[config.mk]
export PLATFORM = asap7
export DESIGN_NAME = phase_clk_gen
export DESIGN_NICKNAME = d
export VERILOG_FILES = /design/src/rtl/phase_clk_gen_pkg.sv /design/src/rtl/phase_clk_gen_cnt.sv /design/src/rtl/phase_clk_gen.sv
export SDC_FILE = /design/constraint.sdc
export NUM_CORES = 1
export LEC_CHECK = 0
export BUFFER_PORTS_ARGS = -buffer_cell BUFx2_ASAP7_75t_R
export CAP_MARGIN = 10
export CORE_MARGIN = 1
export CORE_UTILIZATION = 45
export CORNER = TC
export CTS_CLUSTER_SIZE = 24
export DETAILED_ROUTE_END_ITERATION = 8
export GPL_TIMING_DRIVEN = 0
export PLACE_DENSITY = 0.76
export SETUP_SLACK_MARGIN = 2.0
export SLEW_MARGIN = 15
export SYNTH_ARGS = -nofsm -noshare
export SYNTH_HDL_FRONTEND = slang
export SYNTH_SLANG_ARGS = --single-unit
[constraint.sdc]
# times in ps, capacitances in fF
create_clock -name clk -period 930 [get_ports clk]
set_clock_uncertainty 20 [all_clocks]
set_input_delay 93 -clock clk [delete_from_list [all_inputs] [get_ports clk]]
set_output_delay 93 -clock clk [all_outputs]
set_load 0.5 [all_outputs]
[src/rtl/phase_clk_gen_pkg.sv]
// rtl/phase_clk_gen_pkg.sv - shared types and constants for the quadrature clock generator
//
// Purpose: FSM state encoding, phase constants and the phase-to-output decode
// shared by phase_clk_gen and phase_clk_gen_cnt.
// Ports: none (package).
// Optional feature macro used elsewhere in the bundle: PHASE_CLK_GEN_STATUS_EN.

package phase_clk_gen_pkg;

  typedef enum logic [1:0] {
    ST_IDLE   = 2'd0,
    ST_SETTLE = 2'd1,
    ST_LOCKED = 2'd2,
    ST_DRAIN  = 2'd3
  } state_t;

  localparam logic [1:0] PH_000 = 2'd0;
  localparam logic [1:0] PH_090 = 2'd1;
  localparam logic [1:0] PH_180 = 2'd2;
  localparam logic [1:0] PH_270 = 2'd3;

  // Width of the settle period counter; holds LOCK_PERIODS values up to 255.
  localparam int LOCK_CNT_W = 8;

  // Output levels for a given quarter: {p270, p180, p090, p000}.
  // Each output is high for two consecutive quarters, giving 50% duty.
  function automatic logic [3:0] phase_decode(input logic [1:0] ph);
    logic [3:0] lv;
    lv = 4'b0000;
    case (ph)
      PH_000:  lv = 4'b1001;
      PH_090:  lv = 4'b0011;
      PH_180:  lv = 4'b0110;
      PH_270:  lv = 4'b1100;
      default: lv = 4'b0000;
    endcase
    return lv;
  endfunction

endpackage

[src/rtl/phase_clk_gen_cnt.sv]
// rtl/phase_clk_gen_cnt.sv - quarter and phase counters with period-boundary strobe
//
// Purpose: counts clk cycles inside a quarter (qcnt, 0..div_q) and quarters
// inside a period (ph, 0..3). While run is low both counters are held at zero.
// Ports:
//   clk, rst_n  - clock, asynchronous active-low reset
//   run         - advance counters this cycle; low clears them
//   div_q       - latched quarter divisor, quarter length is div_q+1 cycles
//   ph_nxt      - phase value that ph takes at the coming edge
//   boundary    - last cycle of a period (ph=3 and qcnt at its last count)

module phase_clk_gen_cnt
  import phase_clk_gen_pkg::*;
#(
  parameter int DIV_W = 8
) (
  input  logic             clk,
  input  logic             rst_n,
  input  logic             run,
  input  logic [DIV_W-1:0] div_q,
  output logic [1:0]       ph_nxt,
  output logic             boundary
);

  logic [DIV_W-1:0] qcnt;
  logic [DIV_W-1:0] qcnt_nxt;
  logic [1:0]       ph;
  logic             q_last;

  // qcnt shares the divisor width, so div_q = all-ones is a quarter of
  // 2^DIV_W cycles without needing an extra counter bit.
  assign q_last   = (qcnt == div_q);
  assign boundary = run && (ph == PH_270) && q_last;

  always_comb begin
    qcnt_nxt = qcnt;
    ph_nxt   = ph;
    if (!run) begin
      qcnt_nxt = '0;
      ph_nxt   = PH_000;
    end else if (q_last) begin
      qcnt_nxt = '0;
      ph_nxt   = ph + 2'd1;
    end else begin
      qcnt_nxt = qcnt + 1'b1;
    end
  end

  always_ff @(posedge clk or negedge rst_n) begin
    if (!rst_n) begin
      qcnt <= '0;
      ph   <= PH_000;
    end else begin
      qcnt <= qcnt_nxt;
      ph   <= ph_nxt;
    end
  end

endmodule

[src/rtl/phase_clk_gen.sv]
// rtl/phase_clk_gen.sv - four-phase quadrature clock generator with lock FSM
//
// Purpose: divides clk into four 50%-duty clocks 90 degrees apart, period
// 4*(div+1) clk cycles. locked rises after LOCK_PERIODS whole periods at a
// stable divisor; div is only looked at on period boundaries. Dropping enable
// lets the running period finish before all outputs go low.
// Optional macro: PHASE_CLK_GEN_STATUS_EN adds lock_loss_cnt.
// Ports:
//   clk, rst_n       - clock, asynchronous active-low reset
//   enable           - level request to run
//   div              - quarter divisor, quarter = div+1 clk cycles
//   clk_p000..p270   - registered quadrature clocks
//   locked           - outputs stable at the latched ratio
//   lock_loss_cnt    - (macro only) saturating count of LOCKED->SETTLE exits

module phase_clk_gen
  import phase_clk_gen_pkg::*;
#(
  parameter int DIV_W        = 8,
  parameter int LOCK_PERIODS = 4
) (
  input  logic             clk,
  input  logic             rst_n,
  input  logic             enable,
  input  logic [DIV_W-1:0] div,
  output logic             clk_p000,
  output logic             clk_p090,
  output logic             clk_p180,
  output logic             clk_p270,
  output logic             locked
`ifdef PHASE_CLK_GEN_STATUS_EN
  ,
  output logic [7:0]       lock_loss_cnt
`endif
);

  state_t                state, state_nxt;
  logic [DIV_W-1:0]      div_q, div_q_nxt;
  logic [LOCK_CNT_W-1:0] pcnt, pcnt_nxt;
  logic                  locked_nxt;
  logic [3:0]            clk_q, clk_nxt;
  logic [1:0]            ph_nxt;
  logic                  boundary;
  logic                  run;

  // Counters are held at zero in IDLE, so the first SETTLE cycle is ph=0.
  assign run = (state != ST_IDLE);

  phase_clk_gen_cnt #(
    .DIV_W (DIV_W)
  ) u_cnt (
    .clk      (clk),
    .rst_n    (rst_n),
    .run      (run),
    .div_q    (div_q),
    .ph_nxt   (ph_nxt),
    .boundary (boundary)
  );

  always_comb begin
    state_nxt  = state;
    div_q_nxt  = div_q;
    pcnt_nxt   = pcnt;
    locked_nxt = locked;
    case (state)
      ST_IDLE: begin
        if (enable) begin
          state_nxt = ST_SETTLE;
          div_q_nxt = div;
          pcnt_nxt  = '0;
        end
      end
      ST_SETTLE: begin
        if (!enable) begin
          state_nxt = ST_DRAIN;
        end else if (boundary) begin
          if (div != div_q) begin
            // Ratio moved while settling: restart the stability count.
            div_q_nxt = div;
            pcnt_nxt  = '0;
          end else if (pcnt == LOCK_CNT_W'(LOCK_PERIODS - 1)) begin
            state_nxt  = ST_LOCKED;
            locked_nxt = 1'b1;
            pcnt_nxt   = '0;
          end else begin
            pcnt_nxt = pcnt + 1'b1;
          end
        end
      end
      ST_LOCKED: begin
        if (!enable) begin
          state_nxt  = ST_DRAIN;
          locked_nxt = 1'b0;
        end else if (boundary && (div != div_q)) begin
          state_nxt  = ST_SETTLE;
          locked_nxt = 1'b0;
          div_q_nxt  = div;
          pcnt_nxt   = '0;
        end
      end
      ST_DRAIN: begin
        // enable is deliberately not examined here; only a full period
        // end returns to IDLE, which keeps the last high pulse full width.
        if (boundary) begin
          state_nxt = ST_IDLE;
          pcnt_nxt  = '0;
        end
      end
      default: begin
        state_nxt  = ST_IDLE;
        locked_nxt = 1'b0;
      end
    endcase

    // Outputs are loaded on the same edge as ph so they never glitch.
    if (state_nxt == ST_IDLE) begin
      clk_nxt = 4'b0000;
    end else begin
      clk_nxt = phase_decode(ph_nxt);
    end
  end

  always_ff @(posedge clk or negedge rst_n) begin
    if (!rst_n) begin
      state  <= ST_IDLE;
      div_q  <= '0;
      pcnt   <= '0;
      locked <= 1'b0;
      clk_q  <= 4'b0000;
    end else begin
      state  <= state_nxt;
      div_q  <= div_q_nxt;
      pcnt   <= pcnt_nxt;
      locked <= locked_nxt;
      clk_q  <= clk_nxt;
    end
  end

  assign clk_p000 = clk_q[0];
  assign clk_p090 = clk_q[1];
  assign clk_p180 = clk_q[2];
  assign clk_p270 = clk_q[3];

`ifdef PHASE_CLK_GEN_STATUS_EN
  logic loss_evt;

  assign loss_evt = (state == ST_LOCKED) && (state_nxt == ST_SETTLE);

  always_ff @(posedge clk or negedge rst_n) begin
    if (!rst_n) begin
      lock_loss_cnt <= 8'd0;
    end else if (loss_evt && (lock_loss_cnt != 8'hFF)) begin
      lock_loss_cnt <= lock_loss_cnt + 8'd1;
    end
  end
`endif

endmodule

==> run_results.csv, run 1 <==
group,metric,value,unit
detailed_routing,post-route-drc-count,0,
setup_path,cp_max_fo,9,
yosys,yosys.cell_types.count,35,
cells_and_area,layout_common_cells,"DFFASRHQNx1, TIEHIx1, INVx1, BUFx2, AND3x1",
detailed_routing,via_per_inst,5.95,
global_routing,grt_pass1_vias,1804,
timing,period_minus_slack,343,ps
global_routing,grt_max_degree,33,
cells_and_area,area_growth_syn_to_layout,15.9,%
yosys,ys_seq_area_frac,0.405,
timing,rsz0062_at_grt,"no",
clock_tree,cts_tree,"done",
setup_path,worst-endpoint-required,944,ps
global_routing,groute.usage.overall,0.0615,
detailed_routing,wl_m3,217,µm
hold_path,min_from,"locked",
run_status,status,"finished clean",
pwr,power.density,4980,nW/µm²
clock_tree,ctsLongestPathBuffers,2,
floorplan,top_level_ports,16,
detailed_routing,drt-pass1-iter-count,3,
global_routing,grt_pass1_wl,810,µm
floorplan,core_area,63.4,µm²
placement,dpl.hpwl,346,µm
timing,setup_viol_count_final,0,
setup_path,path_class,"register to register",
clock_tree,cts_setup_buffers,0,
run,maxCapViolations,0,
detailed_routing,via_count,1898,
cells_and_area,diodes,0,
cells_and_area,final_cells,319,
cells_and_area,layout-drive-gt1-share,0.322,
pwr,ir_worst_vdd,1.00,mV
setup_path,critical-path-max-stage-delay,84,ps
clock_tree,cts_sinks,32,
setup_path,cp-start-kind,"register",
global_routing,grt_overflow,0,
yosys,netlist_instances,208,
hold_path,hp-class,"register to register",
yosys,syn-mean-instance-area,0.144,µm²
setup_path,cp.arrival,357,ps
detailed_routing,wl_m4,38,µm
detailed_routing,drtIter0Drc,36,
floorplan,die-height,10.2,µm
detailed_routing,wl_m2,196,µm
detailed_routing,ant_nets,0,
cells_and_area,fin_nets,271,
floorplan,num_rows,29,
pwr,cellLeakagePower,25.1,nW
setup_path,crit_path_end_kind,"register",
floorplan,initial_utilization,0.472,
timing,fin_crit_sh,0.369,
timing,max_freq,2920,MHz
detailed_routing,wire_per_inst,1.44,µm
clock_tree,path_clk_slew,30,ps
yosys,syn_area,29.9,µm²
cells_and_area,fill_cells,361,
floorplan,die_w,10.2,µm
clock_tree,cts_hold_buffers,0,
timing,fin_setup_tns,0,ps
yosys,synth_seq_cells,32,
setup_path,crit_chain,"XNOR2x1 -> AND4x2 -> AND3x1 -> BUFx6f -> AO21x1 -> BUFx6f -> AND3x1 -> AO21x2",
clock_tree,htreeDepth,2,
placement,placed_cells,311,
floorplan,die_area,103,µm²
placement,pre_cts_ws,560,ps
clock_tree,clock_latency,51,ps
timing,drv_slew,0,
clock_tree,root_buffer,"BUFx2",
setup_path,critPathSlowestCell,"DFFASRHQNx1",
setup_path,cp-startpoint,"u_cnt.qcnt[0]",
setup_path,rr_startpoint,"u_cnt.qcnt[0]",
timing,slew_headroom,0.536,
placement,gp_congestion,0.566,
clock_tree,numCtsBuffers,5,
pwr,total_power,0.173,mW
timing,hold_viol_final,0,
timing,finalWorstSetupSlack,587,ps
timing,worstMarginPinSlew,149,ps
placement,port_buffers,14,
yosys,yosys_warnings,1,
clock_tree,ctsResizeCount,0,
detailed_routing,routed_wl,459,µm
layer usage:
metal | share of wire | GRT usage | up-vias
M7 | 0 | 0 | -
M3 | 0.47 | 0.112 | 71
M5 | 0.013 | 0.0134 | 0
M2 | 0.43 | 0.152 | 1058
M6 | 0 | 0 | 0
M4 | 0.083 | 0.0250 | 6
M1 | - | - | 763
area by class of cell:
class / instances / area, µm² / area share
Sequential cell: 32 / 12.1 / 0.350
Tap cell: 58 / 1.69 / 0.0488
Inverter: 29 / 1.27 / 0.0366
Clock buffer: 8 / 0.685 / 0.0198
Timing Repair Buffer: 14 / 1.02 / 0.0294
Tie cell: 32 / 1.40 / 0.0404
Buffer: 8 / 0.991 / 0.0286
Multi-Input combinational cell: 138 / 15.5 / 0.447
sequential cells by signal, indices dropped and copies added (netlist names):
register and cells:
div_q 8, clk_q 4, locked 1, u_cnt.qcnt 8, u_cnt.ph 1, state 2, pcnt 8
final timing paths:
path | to | slack (ps) | cells past startpoint
max in group asynchronous | div_q[7] | 811 | 1
setup reg to reg | div_q[1] | 587 | 8
min in group asynchronous | div_q[5] | 39 | 1
hold / removal | locked | 36 | 1
setup / recovery | div_q[1] | 587 | 8
hold reg to reg | locked | 36 | 1
through the flow:
| step | cell area (µm²) | utilization | hold WS [ps] |
|---|---|---|---|
| floorplan | 31.3 | - | 36.1 |
| global placement | 34.0 | 0.536 | 38.1 |
| detailed placement | 34.0 | 0.536 | 38.5 |
| CTS | 34.7 | 0.547 | 37.1 |
| global route | 34.7 | 0.547 | 39.2 |
| finish | 34.7 | 0.547 | 36.3 |
power breakdown:
part | internal (mW) | leakage (nW) | total, mW | switching [mW]
Sequential | 0.0546 | 5.42 | 0.0704 | 0.0158
Clock | 0.0111 | 0.716 | 0.0244 | 0.0133
Combinational | 0.0465 | 19.0 | 0.0779 | 0.0315
cells by family after synthesis:
| family | synth area share |
|---|---|
| AOI/OAI and AO/OA | 0.193 |
| other | 0.00146 |
| DFF | 0.405 |
| xor gates and xnor gates | 0.110 |
| buffers and inverters | 0.0755 |
| and+or+nand+nor | 0.215 |
synthesized netlist by cell type:
master / number / share of area
OAI22x1: 2 / 0.0097
NAND2x1: 10 / 0.029
OR2x2: 4 / 0.012
XNOR2x1: 5 / 0.029
AND2x4: 1 / 0.0049
AND4x1: 5 / 0.017
AO31x2: 1 / 0.0078
TIEHIx1: 1 / 0.0015
NAND3x1: 1 / 0.0054
AND4x2: 1 / 0.0039
DFFASRHQNx1: 32 / 0.41
BUFx6f: 5 / 0.024
OAI21x1: 4 / 0.016
INVx1: 29 / 0.042
XNOR2x2: 13 / 0.070
OA21x2: 11 / 0.038
AO21x2: 5 / 0.017
AND2x2: 7 / 0.020
AOI21x1: 11 / 0.043
BUFx4f: 1 / 0.0039
OR4x2: 2 / 0.0078
NAND2x2: 1 / 0.0049
AND5x2: 1 / 0.0097
AND3x1: 15 / 0.044
OR4x1: 1 / 0.0034
AOI22x1: 1 / 0.0049
AO21x1: 11 / 0.032
OR3x1: 9 / 0.026
NOR2x1: 6 / 0.018
BUFx2: 2 / 0.0049
AOI211x1: 1 / 0.0058
AND5x1: 1 / 0.0039
OA211x2: 5 / 0.019
XOR2x2: 2 / 0.011
NOR3x1: 1 / 0.0054
critical path, delay by kind of cell (launching register included):
kind,cells,cell delay [ps]
xor+xnor,1,32
compound gates,2,38
simple gates,3,106
flops,1,84
buf+inv,2,43
Note: power is estimated with default switching activity, not from simulation.
==> inputs of run 2 (changes only) <==
Settings changed: PLACE_DENSITY 0.76 to 0.79.
Clock period 930 ps to 310 ps, I/O delays scaled along.
==> run 2 against run 1 <==
  * Combinational power increased to 3.7 times the previous value
  * Critical path type unchanged
  * The run now ends with negative setup slack unresolved
  * Via count increased by 14%
  * Final cell count increased by 11%
  * Worst hold slack got worse by 28 ps
  * Total power increased to 3.3 times the previous value
  * Die area unchanged
  * Sequential power increased to 2.9 times the previous value
==> run_results.csv, run 2 (synthesis results as in run 1) <==
group,metric,value,unit
pwr,power.switching,0.197,mW
timing,setup_viol_count_final,17,
floorplan,die-height,10.2,µm
clock_tree,path_clk_slew,33,ps
run_status,status,"finished, violations left",
pwr,total_power,0.574,mW
setup_path,cp.arrival,353,ps
clock_tree,cts_tree,"done",
setup_path,critical-path-max-stage-delay,78,ps
placement,port_buffers,14,
setup_path,cp-start-kind,"register",
pwr,p_clk_frac,0.143,
timing,fin_crit_sh,1.08,
floorplan,core_area,63.4,µm²
cells_and_area,fill_cells,325,
clock_tree,root_buffer,"BUFx2",
setup_path,critPathTopFamily,"compound AO/OA/AOI/OAI gates",
detailed_routing,wl_m2,200,µm
cells_and_area,fin_nets,307,
detailed_routing,drtIter0Drc,52,
pwr,cellLeakagePower,30.1,nW
setup_path,crit_path_end_kind,"register",
placement,place_area,34.0,µm²
cells_and_area,final_common_cell,"BUFx2",
detailed_routing,via_per_inst,6.10,
clock_tree,ctsLongestPathBuffers,2,
cells_and_area,post-route-cell-area,37.9,µm²
clock_tree,htreeDepth,2,
floorplan,top_level_ports,16,
timing,hold_viol_final,0,
pwr,power.density,15100,nW/µm²
clock_tree,cts_sinks,32,
pwr,ir_worst_vdd,3.02,mV
detailed_routing,via_count,2165,
floorplan,num_rows,29,
global_routing,groute.usage.overall,0.0657,
cells_and_area,area_growth_syn_to_layout,26.6,%
placement,placed_cells,311,
clock_tree,numCtsBuffers,5,
global_routing,grt_max_degree,33,
cells_and_area,final_util,0.597,
global_routing,grt_pass1_vias,1940,
floorplan,initial_utilization,0.472,
floorplan,die_area,103,µm²
detailed_routing,drt-pass1-iter-count,3,
timing,fin_setup_tns,-270,ps
timing,finalWorstSetupSlack,-23.7,ps
pwr,power_frac_seq,0.360,
timing,max_freq,3000,MHz
detailed_routing,wl_m4,44,µm
timing,drv_slew,0,
cells_and_area,largestRegisters,"div_q: 8 flops, pcnt: 8 flops, u_cnt.qcnt: 8 flops",
global_routing,grt_pass1_wl,858,µm
detailed_routing,wl_m3,273,µm
cells_and_area,diodes,0,
hold_path,hp-class,"primary input to register",
cells_and_area,layout-drive-gt1-share,0.404,
cells_and_area,final_cells,355,
setup_path,critPathSlowestCell,"DFFASRHQNx1",
pwr,internal_power,0.377,mW
detailed_routing,wire_per_inst,1.50,µm
run_status,violations,"negative setup slack",
timing,period_minus_slack,334,ps
timing,worstMarginPinSlew,142,ps
setup_path,path_class,"register to register",
timing,slew_headroom,0.555,
placement,dpl.hpwl,369,µm
placement,gp_congestion,0.546,
cells_and_area,layout_common_cells,"BUFx2, DFFASRHQNx1, TIEHIx1, INVx1, BUFx3",
setup_path,crit_chain,"XNOR2x2 -> OR4x2 -> OA211x2 -> AO21x1 -> BUFx6f -> NAND2x2 -> OA21x2",
detailed_routing,post-route-drc-count,0,
setup_path,cp_max_fo,9,
detailed_routing,routed_wl,532,µm
pwr,switching_share,0.343,
global_routing,grt_overflow,0,
detailed_routing,ant_nets,0,
setup_path,worst-endpoint-required,329,ps
clock_tree,clock_latency,52,ps
floorplan,die_w,10.2,µm
setup_path,crit_buf_inv,1,
pwr,power_frac_comb,0.497,
timing,rsz0062_at_grt,"yes",
run,maxCapViolations,0,
-- run 2: cell types whose count changed in the layout (fill, tap and decap cells not counted) --
| cell | before | now |
|---|---|---|
| BUFx3 | 0 | 19 |
| BUFx2 | 23 | 36 |
| BUFx4f | 1 | 2 |
| BUFx6f | 5 | 6 |
| BUFx8 | 1 | 2 |
| INVx3 | 0 | 1 |
| OR2x2 | 4 | 3 |
| OR2x6 | 0 | 1 |
-- run 2: routing by layer --
layer  track usage  share of wire  vias to the layer above
M2           0.148           0.38                     1197
M6               0              0                        0
M5          0.0202          0.024                        0
M1               -              -                      832
M7               0              0                        -
M3           0.135           0.51                      119
M4          0.0173          0.083                       17
-- run 2: worst min-delay path, cell delays in order --
cell and delay (ps):
BUFx2 15, BUFx2 19, AND3x1 15, AO21x2 19
-- run 2: path summary, 6_finish.rpt --
path                          start  slack [ps]  cells past startpoint       end
max                        div_q[0]         -24                      7  div_q[0]
min                          div[1]           8                      4  div_q[1]
max reg2reg                div_q[0]         -24                      7  div_q[0]
min reg2reg                  locked          37                      1    locked
max in group asynchronous     rst_n         227                      3  clk_q[1]
min in group asynchronous     rst_n          10                      3   pcnt[5]
-- run 2: metrics by stage --
stage	setup WS (ps)	hold slack, ps
2_1_floorplan	-5.85	-10.2
3_3_place_gp	-19.3	38.1
3_5_place_dp	-21.7	39.1
4_1_cts	-23.8	6.91
5_1_grt	-28.4	4.98
6_report	-23.7	8.11
-- run 2: final cells by class --
class / count / area (µm²) / area share
sequential: 32 / 12.1 / 0.320
clock inverter: 1 / 0.0729 / 0.00192
buffer: 7 / 0.846 / 0.0223
clock buffer: 7 / 0.714 / 0.0189
multi-input combinational: 138 / 15.6 / 0.411
tap: 58 / 1.69 / 0.0446
timing repair buffer: 51 / 4.18 / 0.110
inverter: 29 / 1.27 / 0.0335
tie: 32 / 1.40 / 0.0369
-- run 2: timing repair --
item / in CTS / in global routing
endpoints found under the hold margin: 42 / 0
pin swaps: 18 / 15
cloned: 0 / 0
hold buffers: 15 / 0
resized for setup: 4 / 0
setup buffers: 9 / 13
endpoints found under the setup margin: 19 / 19
-- run 2: power by group through the flow --
stage | Sequential, mW | Combinational [mW] | Clock, mW
2_1_floorplan | 0.208 | 0.210 | 0
3_3_place_gp | 0.214 | 0.231 | 0
3_5_place_dp | 0.215 | 0.234 | 0
4_1_cts | 0.209 | 0.253 | 0.0831
5_1_grt | 0.209 | 0.297 | 0.0866
6_report | 0.207 | 0.285 | 0.0820
==> inputs of run 3 (changes only) <==
Settings changed: REMOVE_ABC_BUFFERS set to 1.
==> run 3 against run 2 <==
  * Combinational power rose by 6%
  * Die area unchanged
  * Final cell count rose by 2.5%
  * Sequential power decreased by 2%
  * The flow still finishes with violations (negative setup slack)
  * Critical endpoint is now div_q[2]
  * Via count grew 3.4%
  * Clock power barely moved
  * Core utilization rose by 1.9 points
  * Wire length increased by 8.6%
  * Total power rose by 2.0%
  * Non-clock buffer count up 6
  * Count of clock-buffer cells in the layout unchanged
  * First-iteration DRC count is 19% lower
==> run_results.csv, run 3 (synthesis results as in run 1) <==
group,metric,value,unit
run_status,status,"finished, violations left",
run_status,violations,"negative setup slack",
detailed_routing,routed_wl,578,µm
timing,max_freq,3050,MHz
cells_and_area,largestRegisters,"div_q: 8 flops, pcnt: 8 flops, u_cnt.qcnt: 8 flops",
global_routing,grt_pass1_wl,959,µm
timing,setup_viol_count_final,20,
pwr,ir_worst_vdd,3.35,mV
clock_tree,cts_sinks,32,
timing,rsz0062_at_grt,"yes",
detailed_routing,drtIter0Drc,42,
global_routing,groute.usage.overall,0.0736,
placement,dpl.hpwl,349,µm
timing,drv_slew,0,
detailed_routing,via_count,2239,
cells_and_area,diodes,0,
clock_tree,cts_tree,"done",
floorplan,die_w,10.2,µm
cells_and_area,area_growth_syn_to_layout,30.7,%
timing,hold_viol_final,0,
setup_path,cp_max_fo,6,
floorplan,die_area,103,µm²
hold_path,hp-class,"primary input to register",
detailed_routing,post-route-drc-count,0,
pwr,cellLeakagePower,31.9,nW
pwr,power.density,15000,nW/µm²
detailed_routing,drt-pass1-iter-count,3,
cells_and_area,final_common_cell,"BUFx2",
floorplan,core_area,63.4,µm²
timing,finalWorstSetupSlack,-17.9,ps
detailed_routing,via_per_inst,6.15,
setup_path,path_class,"register to register",
global_routing,grt_pass1_vias,2111,
run,maxCapViolations,0,
global_routing,grt_max_degree,33,
cells_and_area,layout_common_cells,"BUFx2, DFFASRHQNx1, TIEHIx1, INVx1, BUFx3",
clock_tree,root_buffer,"BUFx2",
clock_tree,path_clk_slew,35,ps
cells_and_area,layout-drive-gt1-share,0.441,
setup_path,worst-endpoint-required,325,ps
timing,worstMarginPinSlew,139,ps
floorplan,num_rows,29,
placement,placed_cells,304,
floorplan,die-height,10.2,µm
detailed_routing,wire_per_inst,1.59,µm
clock_tree,htreeDepth,2,
cells_and_area,post-route-cell-area,39.1,µm²
cells_and_area,fin_nets,316,
placement,pre_cts_ws,-45.6,ps
setup_path,cp-start-kind,"register",
detailed_routing,ant_nets,0,
floorplan,initial_utilization,0.472,
cells_and_area,final_cells,364,
setup_path,cp.arrival,343,ps
floorplan,top_level_ports,16,
timing,fin_setup_tns,-205,ps
timing,slew_headroom,0.565,
placement,place_area,33.1,µm²
placement,gp_congestion,0.542,
clock_tree,clock_latency,53,ps
global_routing,grt_overflow,0,
timing,period_minus_slack,328,ps
clock_tree,ctsLongestPathBuffers,2,
timing,fin_crit_sh,1.06,
setup_path,crit_path_end_kind,"register",
clock_tree,numCtsBuffers,5,
placement,port_buffers,15,
-- run 3: cell count changes in the layout (fill, tap and decap cells not counted), sizes merged --
cell and change:
AND2 +1, AO21 +1, AO31 +1, BUF +6
-- run 3: repair_timing --
action	4_1_cts	5_1_grt
gates resized for setup	13	3
endpoints found under the setup margin	20	23
setup buffers	25	9
hold buffers	15	0
cloned	3	0
hold endpoints to repair	42	0
pin swaps	17	17
-- run 3: area by class of cell --
cell class / instances / area (µm²)
Fill cell: 326 / 24.3
Sequential cell: 32 / 12.1
Inverter: 29 / 1.27
Tie cell: 32 / 1.40
Clock buffer: 7 / 0.714
Timing Repair Buffer: 64 / 5.45
Tap cell: 58 / 1.69
Multi-Input combinational cell: 141 / 16.4
Clock inverter: 1 / 0.0729
-- run 3: per-stage QoR --
step	total power, mW	utilization	hold slack (ps)
2_1_floorplan	0.410	-	-10.2
3_3_place_gp	0.438	0.522	38.0
3_5_place_dp	0.441	0.522	38.4
4_1_cts	0.568	0.602	4.75
5_1_grt	0.604	0.617	4.18
6_report	0.585	0.617	4.93
-- run 3: power by group --
group / switching (mW) / internal (mW)
registers: 0.0386 / 0.163
logic: 0.121 / 0.181
clock network: 0.0427 / 0.0392
-- run 3: routing by layer --
metal	wire, µm	up-vias	global-route usage
M4	62	7	0.0246
M6	0	0	0
M5	8	0	0.0155
M7	0	-	0
M2	205	1244	0.164
M3	301	130	0.154
M1	-	858	-
-- run 3: worst max-delay path, stage by stage (launching register included) --
cell	delay, ps
DFFASRHQNx1	77
BUFx3	27
XNOR2x1	21
AND4x2	47
AND3x4	39
AO21x2	31
AND3x1	28
AO21x2	18
-- run 3: final timing paths --
path                            slack (ps)       endpoint  cells after the start  startpoint
worst min register to register          36         locked                      1      locked
worst max register to register         -18       div_q[2]                      7    div_q[4]
worst min-delay path                     5       div_q[6]                      4      div[6]
max in group asynchronous              228  u_cnt.qcnt[1]                      3       rst_n
worst max-delay path                   -18       div_q[2]                      7    div_q[4]
min in group asynchronous               10        pcnt[7]                      3       rst_n
